$ cat config.mk
export PLATFORM = asap7
export DESIGN_NAME = maxnet_engine
export DESIGN_NICKNAME = d
export VERILOG_FILES = /design/src/rtl/maxnet_pkg.sv /design/src/rtl/maxnet_neuron.sv /design/src/rtl/maxnet_engine.sv
export SDC_FILE = /design/constraint.sdc
export NUM_CORES = 1
export LEC_CHECK = 0
export BUFFER_PORTS_ARGS = -buffer_cell BUFx2_ASAP7_75t_R
export CORE_ASPECT_RATIO = 1.25
export CORE_MARGIN = 1.5
export CORE_UTILIZATION = 55
export CORNER = TC
export DETAILED_ROUTE_END_ITERATION = 8
export HOLD_SLACK_MARGIN = 5.0
export PLACE_DENSITY = 0.78
export SYNTH_ARGS = -nofsm -noshare
export SYNTH_HDL_FRONTEND = slang
export SYNTH_SLANG_ARGS = --single-unit
$ cat constraint.sdc
# times in ps, capacitances in fF
create_clock -name CLK -period 1220 [get_ports CLK]
set_clock_uncertainty 5 [all_clocks]
set_input_delay 61 -clock CLK [delete_from_list [all_inputs] [get_ports CLK]]
set_output_delay 61 -clock CLK [all_outputs]
set_load 0.5 [all_outputs]
$ cat src/rtl/maxnet_pkg.sv
// Shared types and helpers for the MaxNet winner-take-all engine.
package maxnet_pkg;

    typedef enum logic [1:0] {
        IDLE = 2'd0,
        ITER = 2'd1,
        DONE = 2'd2
    } state_e;

    localparam int NEURONS = 4;
    localparam int IDX_W   = 2;

    // The signed difference needs headroom for the W+2 bit sum plus a sign bit.
    function automatic int clamp_sub_width(input int w);
        return w + 3;
    endfunction

endpackage

$ cat src/rtl/maxnet_neuron.sv
// One MaxNet neuron: self value minus epsilon-weighted sum of the others,
// clamped at zero.
module maxnet_neuron
    import maxnet_pkg::*;
#(
    parameter int W         = 8,
    parameter int EPS_SHIFT = 3
) (
    input  logic [W-1:0] x_self_i,
    input  logic [W+1:0] sum_i,
    output logic [W-1:0] x_next_o
);

    localparam int DW = clamp_sub_width(W);

    logic [W+1:0]  others_s;
    logic [DW-1:0] inhib_s;
    logic [DW-1:0] diff_s;

    // Lateral inhibition update with negative results clamped to zero
    always_comb begin
        others_s = sum_i - {2'b00, x_self_i};
        inhib_s  = DW'(others_s >> EPS_SHIFT);
        diff_s   = DW'(x_self_i) - inhib_s;
        if (diff_s[DW-1]) begin
            x_next_o = '0;
        end else begin
            x_next_o = diff_s[W-1:0];
        end
    end

endmodule

$ cat src/rtl/maxnet_engine.sv
// 4-neuron MaxNet engine: accept a vector, iterate inhibition one update per
// clock until at most one neuron survives or the cap hits, then report argmax.
module maxnet_engine
    import maxnet_pkg::*;
#(
    parameter int W         = 8,
    parameter int EPS_SHIFT = 3,
    parameter int MAX_ITER  = 31
) (
    input  logic               CLK,
    input  logic               CLR,
    input  logic               in_valid,
    output logic               in_ready,
    input  logic [4*W-1:0]     in_data,
    output logic               out_valid,
    input  logic               out_ready,
    output logic [IDX_W-1:0]   out_index,
    output logic [W-1:0]       out_value,
    output logic               out_timeout
);

    localparam int IW = $clog2(MAX_ITER + 1);

    state_e             state_q, state_d;
    logic [W-1:0]       x_q     [NEURONS];
    logic [W-1:0]       x_d     [NEURONS];
    logic [W-1:0]       x_upd_s [NEURONS];
    logic [IW-1:0]      iter_q, iter_d;
    logic               out_valid_q, out_valid_d;
    logic [IDX_W-1:0]   out_index_q, out_index_d;
    logic [W-1:0]       out_value_q, out_value_d;
    logic               out_timeout_q, out_timeout_d;

    logic [W+1:0]       sum_s;
    logic [2:0]         nz_cnt_s;
    logic [IDX_W-1:0]   max_idx_s;
    logic [W-1:0]       max_val_s;

    for (genvar g = 0; g < NEURONS; g++) begin : g_neuron
        maxnet_neuron #(
            .W         (W),
            .EPS_SHIFT (EPS_SHIFT)
        ) u_neuron (
            .x_self_i (x_q[g]),
            .sum_i    (sum_s),
            .x_next_o (x_upd_s[g])
        );
    end

    // Sum, survivor count and lowest-index argmax over the current values
    always_comb begin
        sum_s     = '0;
        nz_cnt_s  = '0;
        max_idx_s = '0;
        max_val_s = '0;
        for (int i = 0; i < NEURONS; i++) begin
            sum_s = sum_s + (W+2)'(x_q[i]);
            if (x_q[i] != '0) begin
                nz_cnt_s = nz_cnt_s + 3'd1;
            end else begin
                nz_cnt_s = nz_cnt_s;
            end
            // Strict compare keeps the lowest index on ties
            if (x_q[i] > max_val_s) begin
                max_val_s = x_q[i];
                max_idx_s = IDX_W'(i);
            end else begin
                max_val_s = max_val_s;
            end
        end
    end

    // Next-state and next-output logic
    always_comb begin
        state_d       = state_q;
        iter_d        = iter_q;
        x_d           = x_q;
        out_valid_d   = out_valid_q;
        out_index_d   = out_index_q;
        out_value_d   = out_value_q;
        out_timeout_d = out_timeout_q;
        case (state_q)
            IDLE: begin
                if (in_valid) begin
                    state_d = ITER;
                    iter_d  = '0;
                    for (int i = 0; i < NEURONS; i++) begin
                        x_d[i] = in_data[i*W +: W];
                    end
                end else begin
                    state_d = IDLE;
                end
            end
            ITER: begin
                if (nz_cnt_s <= 3'd1) begin
                    state_d       = DONE;
                    out_valid_d   = 1'b1;
                    out_index_d   = max_idx_s;
                    out_value_d   = max_val_s;
                    out_timeout_d = 1'b0;
                end else if (iter_q == IW'(MAX_ITER)) begin
                    state_d       = DONE;
                    out_valid_d   = 1'b1;
                    out_index_d   = max_idx_s;
                    out_value_d   = max_val_s;
                    out_timeout_d = 1'b1;
                end else begin
                    x_d    = x_upd_s;
                    iter_d = iter_q + IW'(1);
                end
            end
            DONE: begin
                if (out_ready) begin
                    state_d     = IDLE;
                    out_valid_d = 1'b0;
                end else begin
                    state_d = DONE;
                end
            end
            default: begin
                state_d     = IDLE;
                out_valid_d = 1'b0;
            end
        endcase
    end

    // State, datapath and output registers
    always_ff @(posedge CLK or posedge CLR) begin
        if (CLR) begin
            state_q       <= IDLE;
            iter_q        <= '0;
            out_valid_q   <= 1'b0;
            out_index_q   <= '0;
            out_value_q   <= '0;
            out_timeout_q <= 1'b0;
            for (int i = 0; i < NEURONS; i++) begin
                x_q[i] <= '0;
            end
        end else begin
            state_q       <= state_d;
            iter_q        <= iter_d;
            out_valid_q   <= out_valid_d;
            out_index_q   <= out_index_d;
            out_value_q   <= out_value_d;
            out_timeout_q <= out_timeout_d;
            for (int i = 0; i < NEURONS; i++) begin
                x_q[i] <= x_d[i];
            end
        end
    end

    assign in_ready    = (state_q == IDLE);
    assign out_valid   = out_valid_q;
    assign out_index   = out_index_q;
    assign out_value   = out_value_q;
    assign out_timeout = out_timeout_q;

endmodule
==> metrics.md, run 1 <==
| Metric | Value |
|---|---|
| M3 usage | `0.240` |
| Initial Utilization | `0.560` |
| Final nets | `978` |
| Final Max Slew Viols | `0` |
| M4 usage | `0.0182` |
| Critical Path Start | `x_q[9]` |
| Final antenna-violating net count | `0` |
| H-tree levels | `2` |
| Placed cell area | `about 110 sq um` |
| DRC viols | `0` |
| Setup crit end kind | `register` |
| Port Buffers | `48` |
| Yosys Warn Count | `1` |
| Sequential fraction of the synthesis area | `0.175` |
| Setup-failing EPs final | `0` |
| Fmax | `~870 MHz` |
| FF+latch count, synth | `between 50 and 60` |
| Worst Path Max Fanout | `11` |
| Post-CTS setup buffer count | `0` |
| Die H | `~19 microns` |
| Ys flop type | `DFFASRHQNx1` |
| Final WL | `approximately 2700 microns` |
| N_diodes | `0` |
| CP arrival | `1191 ps` |
| Slew @ Worst Pin | `roughly 240 ps` |
| Post-layout minimum cycle time | `around 1200 ps` |
| Most frequent cells in the layout | `INVx1, XNOR2x2, DFFASRHQNx1, TIEHIx1` |
| Hold-fix buffers at CTS | `0` |
| Initial DRC count | `~200` |
| Syn avg cell area | `roughly 0.13 sq um` |
| Max_cap viols | `0` |
| Max-slew headroom | `0.253` |
| Syn Inst Count | `just under 900` |
| GRT Total Usage | `0.107` |
| Wire per inst | `2.61 microns` |
| Grt total ovfl | `0` |
| Startpoint types | `register` |
| Post-synthesis cell type count | `44` |
| Status | `finished clean` |
| Max clock buf depth | `2` |
| Initial DRT Pass Iterations | `4` |
| RSZ-0062 raised after global routing | `false` |
| Final Cycle Share | `0.943` |
| Total clock buffers created by CTS | `5` |
| TNS Setup | `0 ps` |
| First-pass GRT wire length | `4120 microns` |
| Data required time of the worst path | `~1300 ps` |
| M2 usage | `0.239` |
| Clock slew at reported path FFs | `~39 ps` |
| Most common cell after layout, fill and taps aside | `INVx1` |
| Routability cong. | `just over 0.6` |
| PostCTS Resize Cnt | `0` |
| Top Usage Layer GRT | `M3` |
| Crit-path max cell delay | `about 160 ps` |
| # clock sinks | `a little over 50` |
| Pin count of the biggest net entering global routing | `between 50 and 60` |
| Via Count | `around 9000` |
| Hold crit path type | `in -> reg` |
| Final Hold Fails | `0` |
| Crit Reg-Reg Startpoint | `x_q[9]` |
| # rows | `58` |
| Die Width | `15.7 microns` |
| Core ar. | `just under 200 sq um` |
| CP Cell Sequence | `BUFx3 -> INVx1 -> FAx1 -> FAx1 -> AND2x2 -> FAx1 -> INVx1 -> MAJx2 -> MAJx2 -> INVx1 -> FAx1 -> FAx1 -> FAx1 -> INVx1 -> FAx1 -> MAJx2 -> MAJx2 -> MAJx2 -> AO21x1 -> OA211x2 -> AOI21x1` |
| Critical path class | `reg -> reg` |
| Worst-Skew Late Latency | `between 60 and 70 ps` |
| CTS root buffer | `BUFx4` |
| CTS tree | `built` |
| Vias in the first global route | `a little under 8000` |
| Critical Path Most Common Cell | `FAx1` |
| Vias per cell | `~8.6` |
| CP max-delay cell | `FAx1` |
| Share of cells above drive strength 1 | `0.392` |
| Min-delay src | `in_data[15]` |
| Synthesized area | `approximately 110 sq um` |
| Io pins | `49` |
| Final Cell Area | `approximately 120 sq um` |
| Layout area overhead | `4.20%` |
| Post-synth ARST share | `1.00` |
| DIE AREA | `296 sq um` |
| Dpl hpwl | `between 2000 and 2500 microns` |
==> Yosys cell counts (all sizes together) (4+ instances only) <==
cell       instances  area share
OAI21             32       0.034
AND2              34       0.027
OA211             19       0.020
FA                34       0.063
AOI211             5      0.0079
OR3               30       0.024
DFFASRHQN         51        0.17
NOR2              26       0.021
AND3              25       0.020
AO221             10       0.013
XOR2              22       0.032
OR2               32       0.025
OA22               4      0.0053
AND4              21       0.019
AOI21             20       0.021
MAJ               49       0.058
OA21              43       0.040
AO33               6      0.0079
AO211              9       0.019
OR5                4      0.0042
OA31               9       0.018
AOI221             7       0.013
AO21              40       0.032
NAND2             33       0.026
NAND3             10       0.014
OR4               12       0.011
AND5              11       0.012
OAI22              5      0.0066
XNOR2             53       0.077
AO22              11       0.013
INV               85       0.034
BUF               69       0.051
AOI22             13       0.017
AO32              21       0.022
==> sequential cells by signal, summed over array words and instances (netlist names) <==
signal / count
iter_q: 5
out_index: 2
out_timeout: 1
out_valid: 1
out_value: 8
state_q: 2
x_q: 32
==> logic make-up (layout without fill, tap and decap cells) <==
| logic type | after synthesis | after routing | share of synthesized area |
|---|---|---|---|
| flops | 51 | 51 | 0.175 |
| other cells | 1 | 51 | 0.000395 |
| compound gates | 263 | 263 | 0.304 |
| fa+ha+maj | 83 | 83 | 0.121 |
| xor+xnor | 75 | 75 | 0.109 |
| buf+inv | 154 | 145 | 0.0849 |
| simple gates | 241 | 241 | 0.207 |
==> path summary, 6_finish.rpt <==
path / endpoint / slack [ps] / cells after the start
max reg2reg: x_q[27] / 69 / 21
max: x_q[27] / 69 / 21
min reg2reg: iter_q[4] / 51 / 1
max in group asynchronous: x_q[10] / 1118 / 2
min in group asynchronous: iter_q[2] / 40 / 2
min: x_q[23] / 5 / 2
==> critical path: cells and delay by family (launching register included) <==
family	cells	cell delay, ps
flops	1	61
fa+ha+maj	12	729
buf+inv	5	180
simple gates	1	55
compound gates	3	96
==> metal layers <==
layer | vias to the layer above | share of wire | routed length (microns)
M4 | 57 | 0.12 | 315
M6 | 0 | 0 | 0
M5 | 0 | 0.015 | 39
M1 | 3096 | - | -
M2 | 4958 | 0.33 | 879
M3 | 698 | 0.54 | 1450
M7 | - | 0 | 0
==> metrics by stage <==
step	hold WS (ps)	worst slack, ps	instances	utilization
2_1_floorplan	50.2	229	918	-
3_3_place_gp	51.9	106	1016	0.579
3_5_place_dp	52.3	85.1	1016	0.579
4_1_cts	5.95	78.9	1024	0.583
5_1_grt	5.01	34.1	1025	0.583
6_report	4.88	69.2	1025	0.583
==> area by class of cell <==
class                           instances  area (sq um)
Sequential cell                        51          19.3
Multi-Input combinational cell        662          82.0
Fill cell                            1102          82.4
Tie cell                               51          2.23
Clock buffer                            5         0.510
Timing Repair Buffer                   52          3.83
Inverter                               85          3.81
Tap cell                              116          3.38
Clock inverter                          3         0.335
Power of run 1 is not shown: default switching activity piles up to over one toggle a cycle in this logic, so the estimate is an artifact.
==> inputs of run 2 (changes only) <==
ABC_AREA = 1   (was not set)
PLACE_DENSITY = not set   (was 0.78)
PLACE_DENSITY_LB_ADDON = 0.2   (was not set)
==> metrics.md, run 2 <==
| Metric | Value |
|---|---|
| Routability cong. | `0.583 (-4.6%)` |
| Slew @ Worst Pin | `243 ps (+4.05 ps)` |
| GRT Total Usage | `0.106 (-0.000772)` |
| Sequential fraction of the synthesis area | `0.168 (-0.00622)` |
| Syn Inst Count | `1003 (+16%)` |
| Max_cap viols | `0 (unchanged)` |
| Synthesized area | `115 sq um (+3.7%)` |
| Max clock buf depth | `2 (unchanged)` |
| Data required time of the worst path | `1263 ps (+3 ps)` |
| Synth top area share | `0.168 (-0.00622)` |
| Setup crit end kind | `register` |
| Status | `finished clean` |
| FF+latch count, synth | `51 (unchanged)` |
| PostCTS Resize Cnt | `0 (unchanged)` |
| Final antenna-violating net count | `0 (unchanged)` |
| Die Width | `15.9 microns (+1.5%)` |
| Final Cycle Share | `0.798 (-0.145)` |
| Final WL | `2600 microns (-2.9%)` |
| # clock sinks | `51 (unchanged)` |
| Initial Utilization | `0.559 (-0.00107)` |
| RSZ-0062 raised after global routing | `false` |
| Layout area overhead | `5.42%` |
| Post-synthesis cell type count | `41 (-6.8%)` |
| Post-CTS setup buffer count | `0 (unchanged)` |
| N_diodes | `0 (unchanged)` |
| Clock slew at reported path FFs | `35 ps (-4 ps)` |
| Crit path buffers/inverters | `7 (+2)` |
| Worst Path Max Fanout | `7 (-4)` |
| Core ar. | `206 sq um (+3.9%)` |
| Final Max Slew Viols | `0 (unchanged)` |
| Setup-failing EPs final | `0 (unchanged)` |
| Total clock buffers created by CTS | `5 (unchanged)` |
| TNS Setup | `0 ps (unchanged)` |
| Critical path class | `reg -> reg` |
| Syn avg cell area | `0.115 sq um (-10%)` |
| Startpoint types | `register` |
| CP max-delay cell | `DFFASRHQNx1` |
| Ys flop type | `DFFASRHQNx1` |
| # rows | `59 (+1.7%)` |
| Io pins | `49 (unchanged)` |
| CTS tree | `built` |
| Most common cell after layout, fill and taps aside | `INVx1` |
| Wire per inst | `2.19 microns (-16%)` |
| Die H | `19.2 microns (+1.5%)` |
| Vias in the first global route | `7813 (+0.54%)` |
| Initial DRC count | `90 (-54%)` |
| Final nets | `1141 (+17%)` |
| Top-count cell post-synth | `INVx1` |
| Synth top area cells | `DFFASRHQNx1, AOI21x1, OAI21x1, NAND2x1, NOR2x1` |
| Vias per cell | `7.03 (-18%)` |
| Via Count | `8361 (-5.1%)` |
| CP top delay family | `adder cells` |
| DRC viols | `0 (unchanged)` |
| Grt total ovfl | `0 (unchanged)` |
| Cell accounting for the most synthesized area | `DFFASRHQNx1` |
| Worst-Skew Late Latency | `65 ps (about the same)` |
| Number of flip-flops under the largest register name | `32 (unchanged)` |
| Post-layout minimum cycle time | `973 ps (-177 ps)` |
| H-tree levels | `2 (unchanged)` |
| CP arrival | `1017 ps (-174 ps)` |
| DIE AREA | `305 sq um (+3.1%)` |
| Crit-path max cell delay | `106 ps (-59 ps)` |
| Pin count of the biggest net entering global routing | `52 (unchanged)` |
| Fmax | `1030 MHz (+18%)` |
| First-pass GRT wire length | `4060 microns (-1.4%)` |
| Post-synth top cells | `INVx1, AOI21x1, NAND2x1` |
| Yosys Warn Count | `1 (unchanged)` |
| Initial DRT Pass Iterations | `4 (unchanged)` |
| Final Hold Fails | `0 (unchanged)` |
| Hold crit path type | `in -> reg` |
| CTS root buffer | `BUFx4` |
| Post-synth ARST share | `1.00 (unchanged)` |
| Port Buffers | `48 (unchanged)` |
| Dpl hpwl | `2130 microns (+3.8%)` |
| Most frequent cells in the layout | `INVx1, AOI21x1, NAND2x1` |
| Share of cells above drive strength 1 | `0.218 (-0.173)` |
| Max-slew headroom | `0.241 (-0.0127)` |
| Top reg by flops | `x_q` |
[run 2: cell types whose count changed after synthesis, moves of 27 or more]
| cell | change |
|---|---|
| INVx1 | +67 |
| MAJx2 | -36 |
| OAI21x1 | +54 |
| NOR2x1 | +82 |
| OA21x2 | -31 |
| XNOR2x2 | -41 |
| OR2x2 | -27 |
| NAND2x1 | +77 |
| AND2x2 | +30 |
| AOI21x1 | +110 |
[run 2: per-stage QoR]
step	setup WS [ps]	area, sq um	hold WS, ps	utilization	instances
global route	197	121	5.32	0.589	1190
floorplan	341	117	49.8	-	1053
CTS	245	121	5.36	0.587	1184
global placement	264	120	51.4	0.582	1175
detailed placement	249	120	52.2	0.583	1176
finish	247	121	6.22	0.589	1190
[run 2: cells by family after synthesis]
| logic type | Yosys count | synth area share |
|---|---|---|
| compound gates | 292 | 0.287 |
| simple gates | 358 | 0.301 |
| other cells | 1 | 0.000381 |
| flops | 51 | 0.168 |
| buf+inv | 210 | 0.105 |
| xor+xnor | 44 | 0.0623 |
| fa+ha+maj | 47 | 0.0753 |
[run 2: what timing repair did]
action                                  in CTS  in global routing
hold buffers                                 0                  6
endpoints found under the setup margin       0                  0
endpoints found under the hold margin        0                  6
[run 2: final cells by class]
class / instances / area (sq um)
clock buffer: 5 / 0.510
clock inverter: 3 / 0.335
fill: 1222 / 84.5
inverter: 163 / 7.44
multi-input combinational: 741 / 83.4
sequential: 51 / 19.3
tap: 118 / 3.44
tie: 51 / 2.23
timing repair buffer: 58 / 4.40
[run 2: worst paths after layout]
| kind | from | endpoint | slack (ps) | cells past startpoint |
|---|---|---|---|---|
| max | x_q[17] | x_q[0] | 247 | 26 |
| min | in_data[22] | x_q[14] | 6 | 3 |
| max reg2reg | x_q[17] | x_q[0] | 247 | 26 |
| min reg2reg | out_value[7] | out_value[7] | 50 | 1 |
| max in group asynchronous | CLR | x_q[24] | 1117 | 2 |
| min in group asynchronous | CLR | iter_q[1] | 41 | 2 |
[run 2: worst reg2reg max path, stage delays in order (launching register included)]
cell and delay [ps]:
DFFASRHQNx1 106, INVx1 63, FAx1 76, FAx1 87
INVx1 26, OR3x1 28, INVx1 18, FAx1 23
INVx1 26, AO21x1 27, AND2x2 31, XOR2x2 36
NAND2x1 17, OAI21x1 15, INVx1 16, FAx1 70
FAx1 49, FAx1 29, INVx1 20, FAx1 20
INVx1 23, MAJx2 28, MAJx2 27, NAND2x1 11
AOI21x1 42, OAI21x1 27, AOI21x1 15
[run 2: routing by layer]
layer,vias to the layer above,part of all wire,global-route usage,wire length [microns]
M4,42,0.088,0.0175,230
M2,4693,0.34,0.225,875
M5,0,0.020,0.0185,51
M3,431,0.56,0.246,1450
M7,-,0,0,0
M1,3195,-,-,-
M6,0,0,0,0
Power of run 2 is left out for the same reason.
==> inputs of run 3 (changes only) <==
clock period = 915 ps   (was 1220 ps; I/O delays follow)
==> metrics.md, run 3 (same netlist as run 2, synthesis figures left out) <==
| Metric | Value |
|---|---|
| Status | `finished clean` |
| Layout area overhead | `9.02%` |
| Share of cells above drive strength 1 | `0.254 (+0.0355)` |
| Data required time of the worst path | `958 ps (-305 ps)` |
| Critical Path Most Common Cell | `INVx1` |
| CP arrival | `923 ps (-94 ps)` |
| Final antenna-violating net count | `0 (unchanged)` |
| Final Cycle Share | `0.961 (+0.163)` |
| Total clock buffers created by CTS | `5 (unchanged)` |
| # rows | `59 (unchanged)` |
| Die H | `19.2 microns (unchanged)` |
| Initial DRC count | `125 (+39%)` |
| Final Max Slew Viols | `0 (unchanged)` |
| Clock slew at reported path FFs | `32 ps (-2 ps)` |
| CP Cell Sequence | `INVx1 -> FAx1 -> INVx1 -> FAx1 -> NOR2x1 -> INVx1 -> AND2x2 -> INVx1 -> NOR2x1 -> NOR2x1 -> INVx1 -> FAx1 -> FAx1 -> FAx1 -> INVx1 -> FAx1 -> INVx1 -> MAJx2 -> MAJx2 -> NAND2x1 -> AOI21x1 -> OAI21x1 -> AOI21x1` |
| PostCTS Resize Cnt | `0 (unchanged)` |
| CP max-delay cell | `FAx1` |
| GRT Total Usage | `0.106 (about the same)` |
| Pin count of the biggest net entering global routing | `52 (unchanged)` |
| Via Count | `8599 (+2.8%)` |
| Worst Path Max Fanout | `7 (unchanged)` |
| Most common cell after layout, fill and taps aside | `INVx1` |
| DRC viols | `0 (unchanged)` |
| Initial Utilization | `0.559 (unchanged)` |
| CP top delay family | `adder cells` |
| Wire per inst | `2.09 microns (-4.7%)` |
| Port Buffers | `48 (unchanged)` |
| Setup-failing EPs final | `0 (unchanged)` |
| N_diodes | `0 (unchanged)` |
| Top reg by flops | `x_q` |
| RR Endpoint | `x_q[0]` |
| H-tree levels | `2 (unchanged)` |
| Setup slack, reg-to-reg | `35 ps (-211 ps)` |
| RSZ-0062 raised after global routing | `false` |
| Routability cong. | `0.598 (+2.5%)` |
| Slew @ Worst Pin | `243 ps (+0.190 ps)` |
| Core ar. | `206 sq um (unchanged)` |
| Wl on M2 | `878 microns (+0.34%)` |
| Final Hold Fails | `0 (unchanged)` |
| Worst r2r path cells | `23 (-12%)` |
| Hold EP | `x_q[9]` |
| Fillers | `1208 (-1.1%)` |
| Hold crit path type | `in -> reg` |
| Vias per cell | `6.93 (-1.4%)` |
| CTS root buffer | `BUFx4` |
| Setup crit end kind | `register` |
| Initial DRT Pass Iterations | `4 (unchanged)` |
| Area of the multi-input gates | `83.4 sq um (unchanged)` |
| Crit Reg-Reg Startpoint | `x_q[4]` |
| Worst-Skew Late Latency | `64 ps (about the same)` |
| Crit path buffers/inverters | `7 (unchanged)` |
| Number of flip-flops under the largest register name | `32 (unchanged)` |
| TNS Setup | `0 ps (unchanged)` |
| Grt total ovfl | `0 (unchanged)` |
| Final WL | `2590 microns (-0.58%)` |
| Fmax | `1140 MHz (+11%)` |
| Max clock buf depth | `2 (unchanged)` |
| Die Width | `15.9 microns (unchanged)` |
| Vias in the first global route | `8082 (+3.4%)` |
| Crit-path max cell delay | `93 ps (-13 ps)` |
| CTS tree | `built` |
| M3 Routed Length | `1440 microns (-0.14%)` |
| Startpoint types | `register` |
| Most frequent cells in the layout | `INVx1, AOI21x1, NAND2x1` |
| M4 WL | `205 microns (-11%)` |
| Dpl hpwl | `2110 microns (-0.85%)` |
| # clock sinks | `51 (unchanged)` |
| Io pins | `49 (unchanged)` |
| First-pass GRT wire length | `4070 microns (+0.25%)` |
| Max-slew headroom | `0.240 (-0.000594)` |
| Seq. cell area | `19.3 sq um (unchanged)` |
| Hold path depth | `3 (unchanged)` |
| Max_cap viols | `0 (unchanged)` |
| Final nets | `1192 (+4.5%)` |
| Critical path class | `reg -> reg` |
| Min-delay src | `in_data[17]` |
| DIE AREA | `305 sq um (unchanged)` |
| Post-layout minimum cycle time | `880 ps (-93.8 ps)` |
==> run 3: cell types whose count changed in the layout (fill, tap and decap cells not counted) <==
cell,previous run,this run
BUFx3,3,31
BUFx2,54,78
BUFx10,1,0
CKINVDCx5p33,0,1
INVx3,3,4
INVx5,1,0
INVx8,1,0
==> run 3: worst reg2reg max path: stages, from the launching register on <==
cell and delay (ps):
DFFASRHQNx1 91, INVx1 62, FAx1 60, INVx1 22, FAx1 66, NOR2x1 25
INVx1 18, AND2x2 26, INVx1 14, NOR2x1 20, NOR2x1 18, INVx1 55
FAx1 94, FAx1 47, FAx1 28, INVx1 19, FAx1 19, INVx1 23
MAJx2 28, MAJx2 27, NAND2x1 11, AOI21x1 44, OAI21x1 28, AOI21x1 15
==> run 3: how the worst max path moves through the flow <==
| stage | from | to | slack, ps | cells after the start |
|---|---|---|---|---|
| 3_3_place_gp | x_q[0] | x_q[0] | 35 | 26 |
| 4_1_cts | x_q[0] | x_q[0] | 21 | 26 |
| 2_1_floorplan | x_q[9] | x_q[0] | 36 | 27 |
| 6_report | x_q[4] | x_q[0] | 35 | 23 |
| 3_5_place_dp | x_q[0] | x_q[0] | 23 | 26 |
| 5_1_grt | x_q[1] | x_q[0] | 0.9 | 26 |
==> run 3: metal layers <==
metal | track usage | up-vias | share of wire
M1 | - | 3297 | -
M2 | 0.222 | 4824 | 0.34
M3 | 0.248 | 428 | 0.56
M4 | 0.0141 | 50 | 0.079
M5 | 0.0209 | 0 | 0.024
M6 | 0 | 0 | 0
M7 | 0 | - | 0
==> run 3: area by class of cell <==
type,count,share of cell area
clock inverter,3,0.00384
sequential,51,0.154
inverter,163,0.0594
tie,51,0.0178
timing repair buffer,109,0.0671
tap,118,0.0275
clock buffer,5,0.00407
multi-input combinational,741,0.666
==> run 3: per-stage QoR <==
step	hold slack [ps]	util	instances	setup slack, ps	area, sq um
floorplan	47.1	-	1053	36.1	117
global placement	51.5	0.593	1202	34.7	122
detailed placement	53.0	0.593	1202	22.9	122
CTS	5.40	0.608	1239	21.4	125
global route	6.46	0.609	1241	0.892	125
finish	8.46	0.609	1241	35.5	125
==> run 3: what timing repair did <==
| item | 4_1_cts | 5_1_grt |
|---|---|---|
| setup buffers | 0 | 1 |
| endpoints found under the hold margin | 29 | 1 |
| setup endpoints to repair | 0 | 7 |
| hold buffers | 29 | 1 |
Power of run 3 is left out for the same reason.
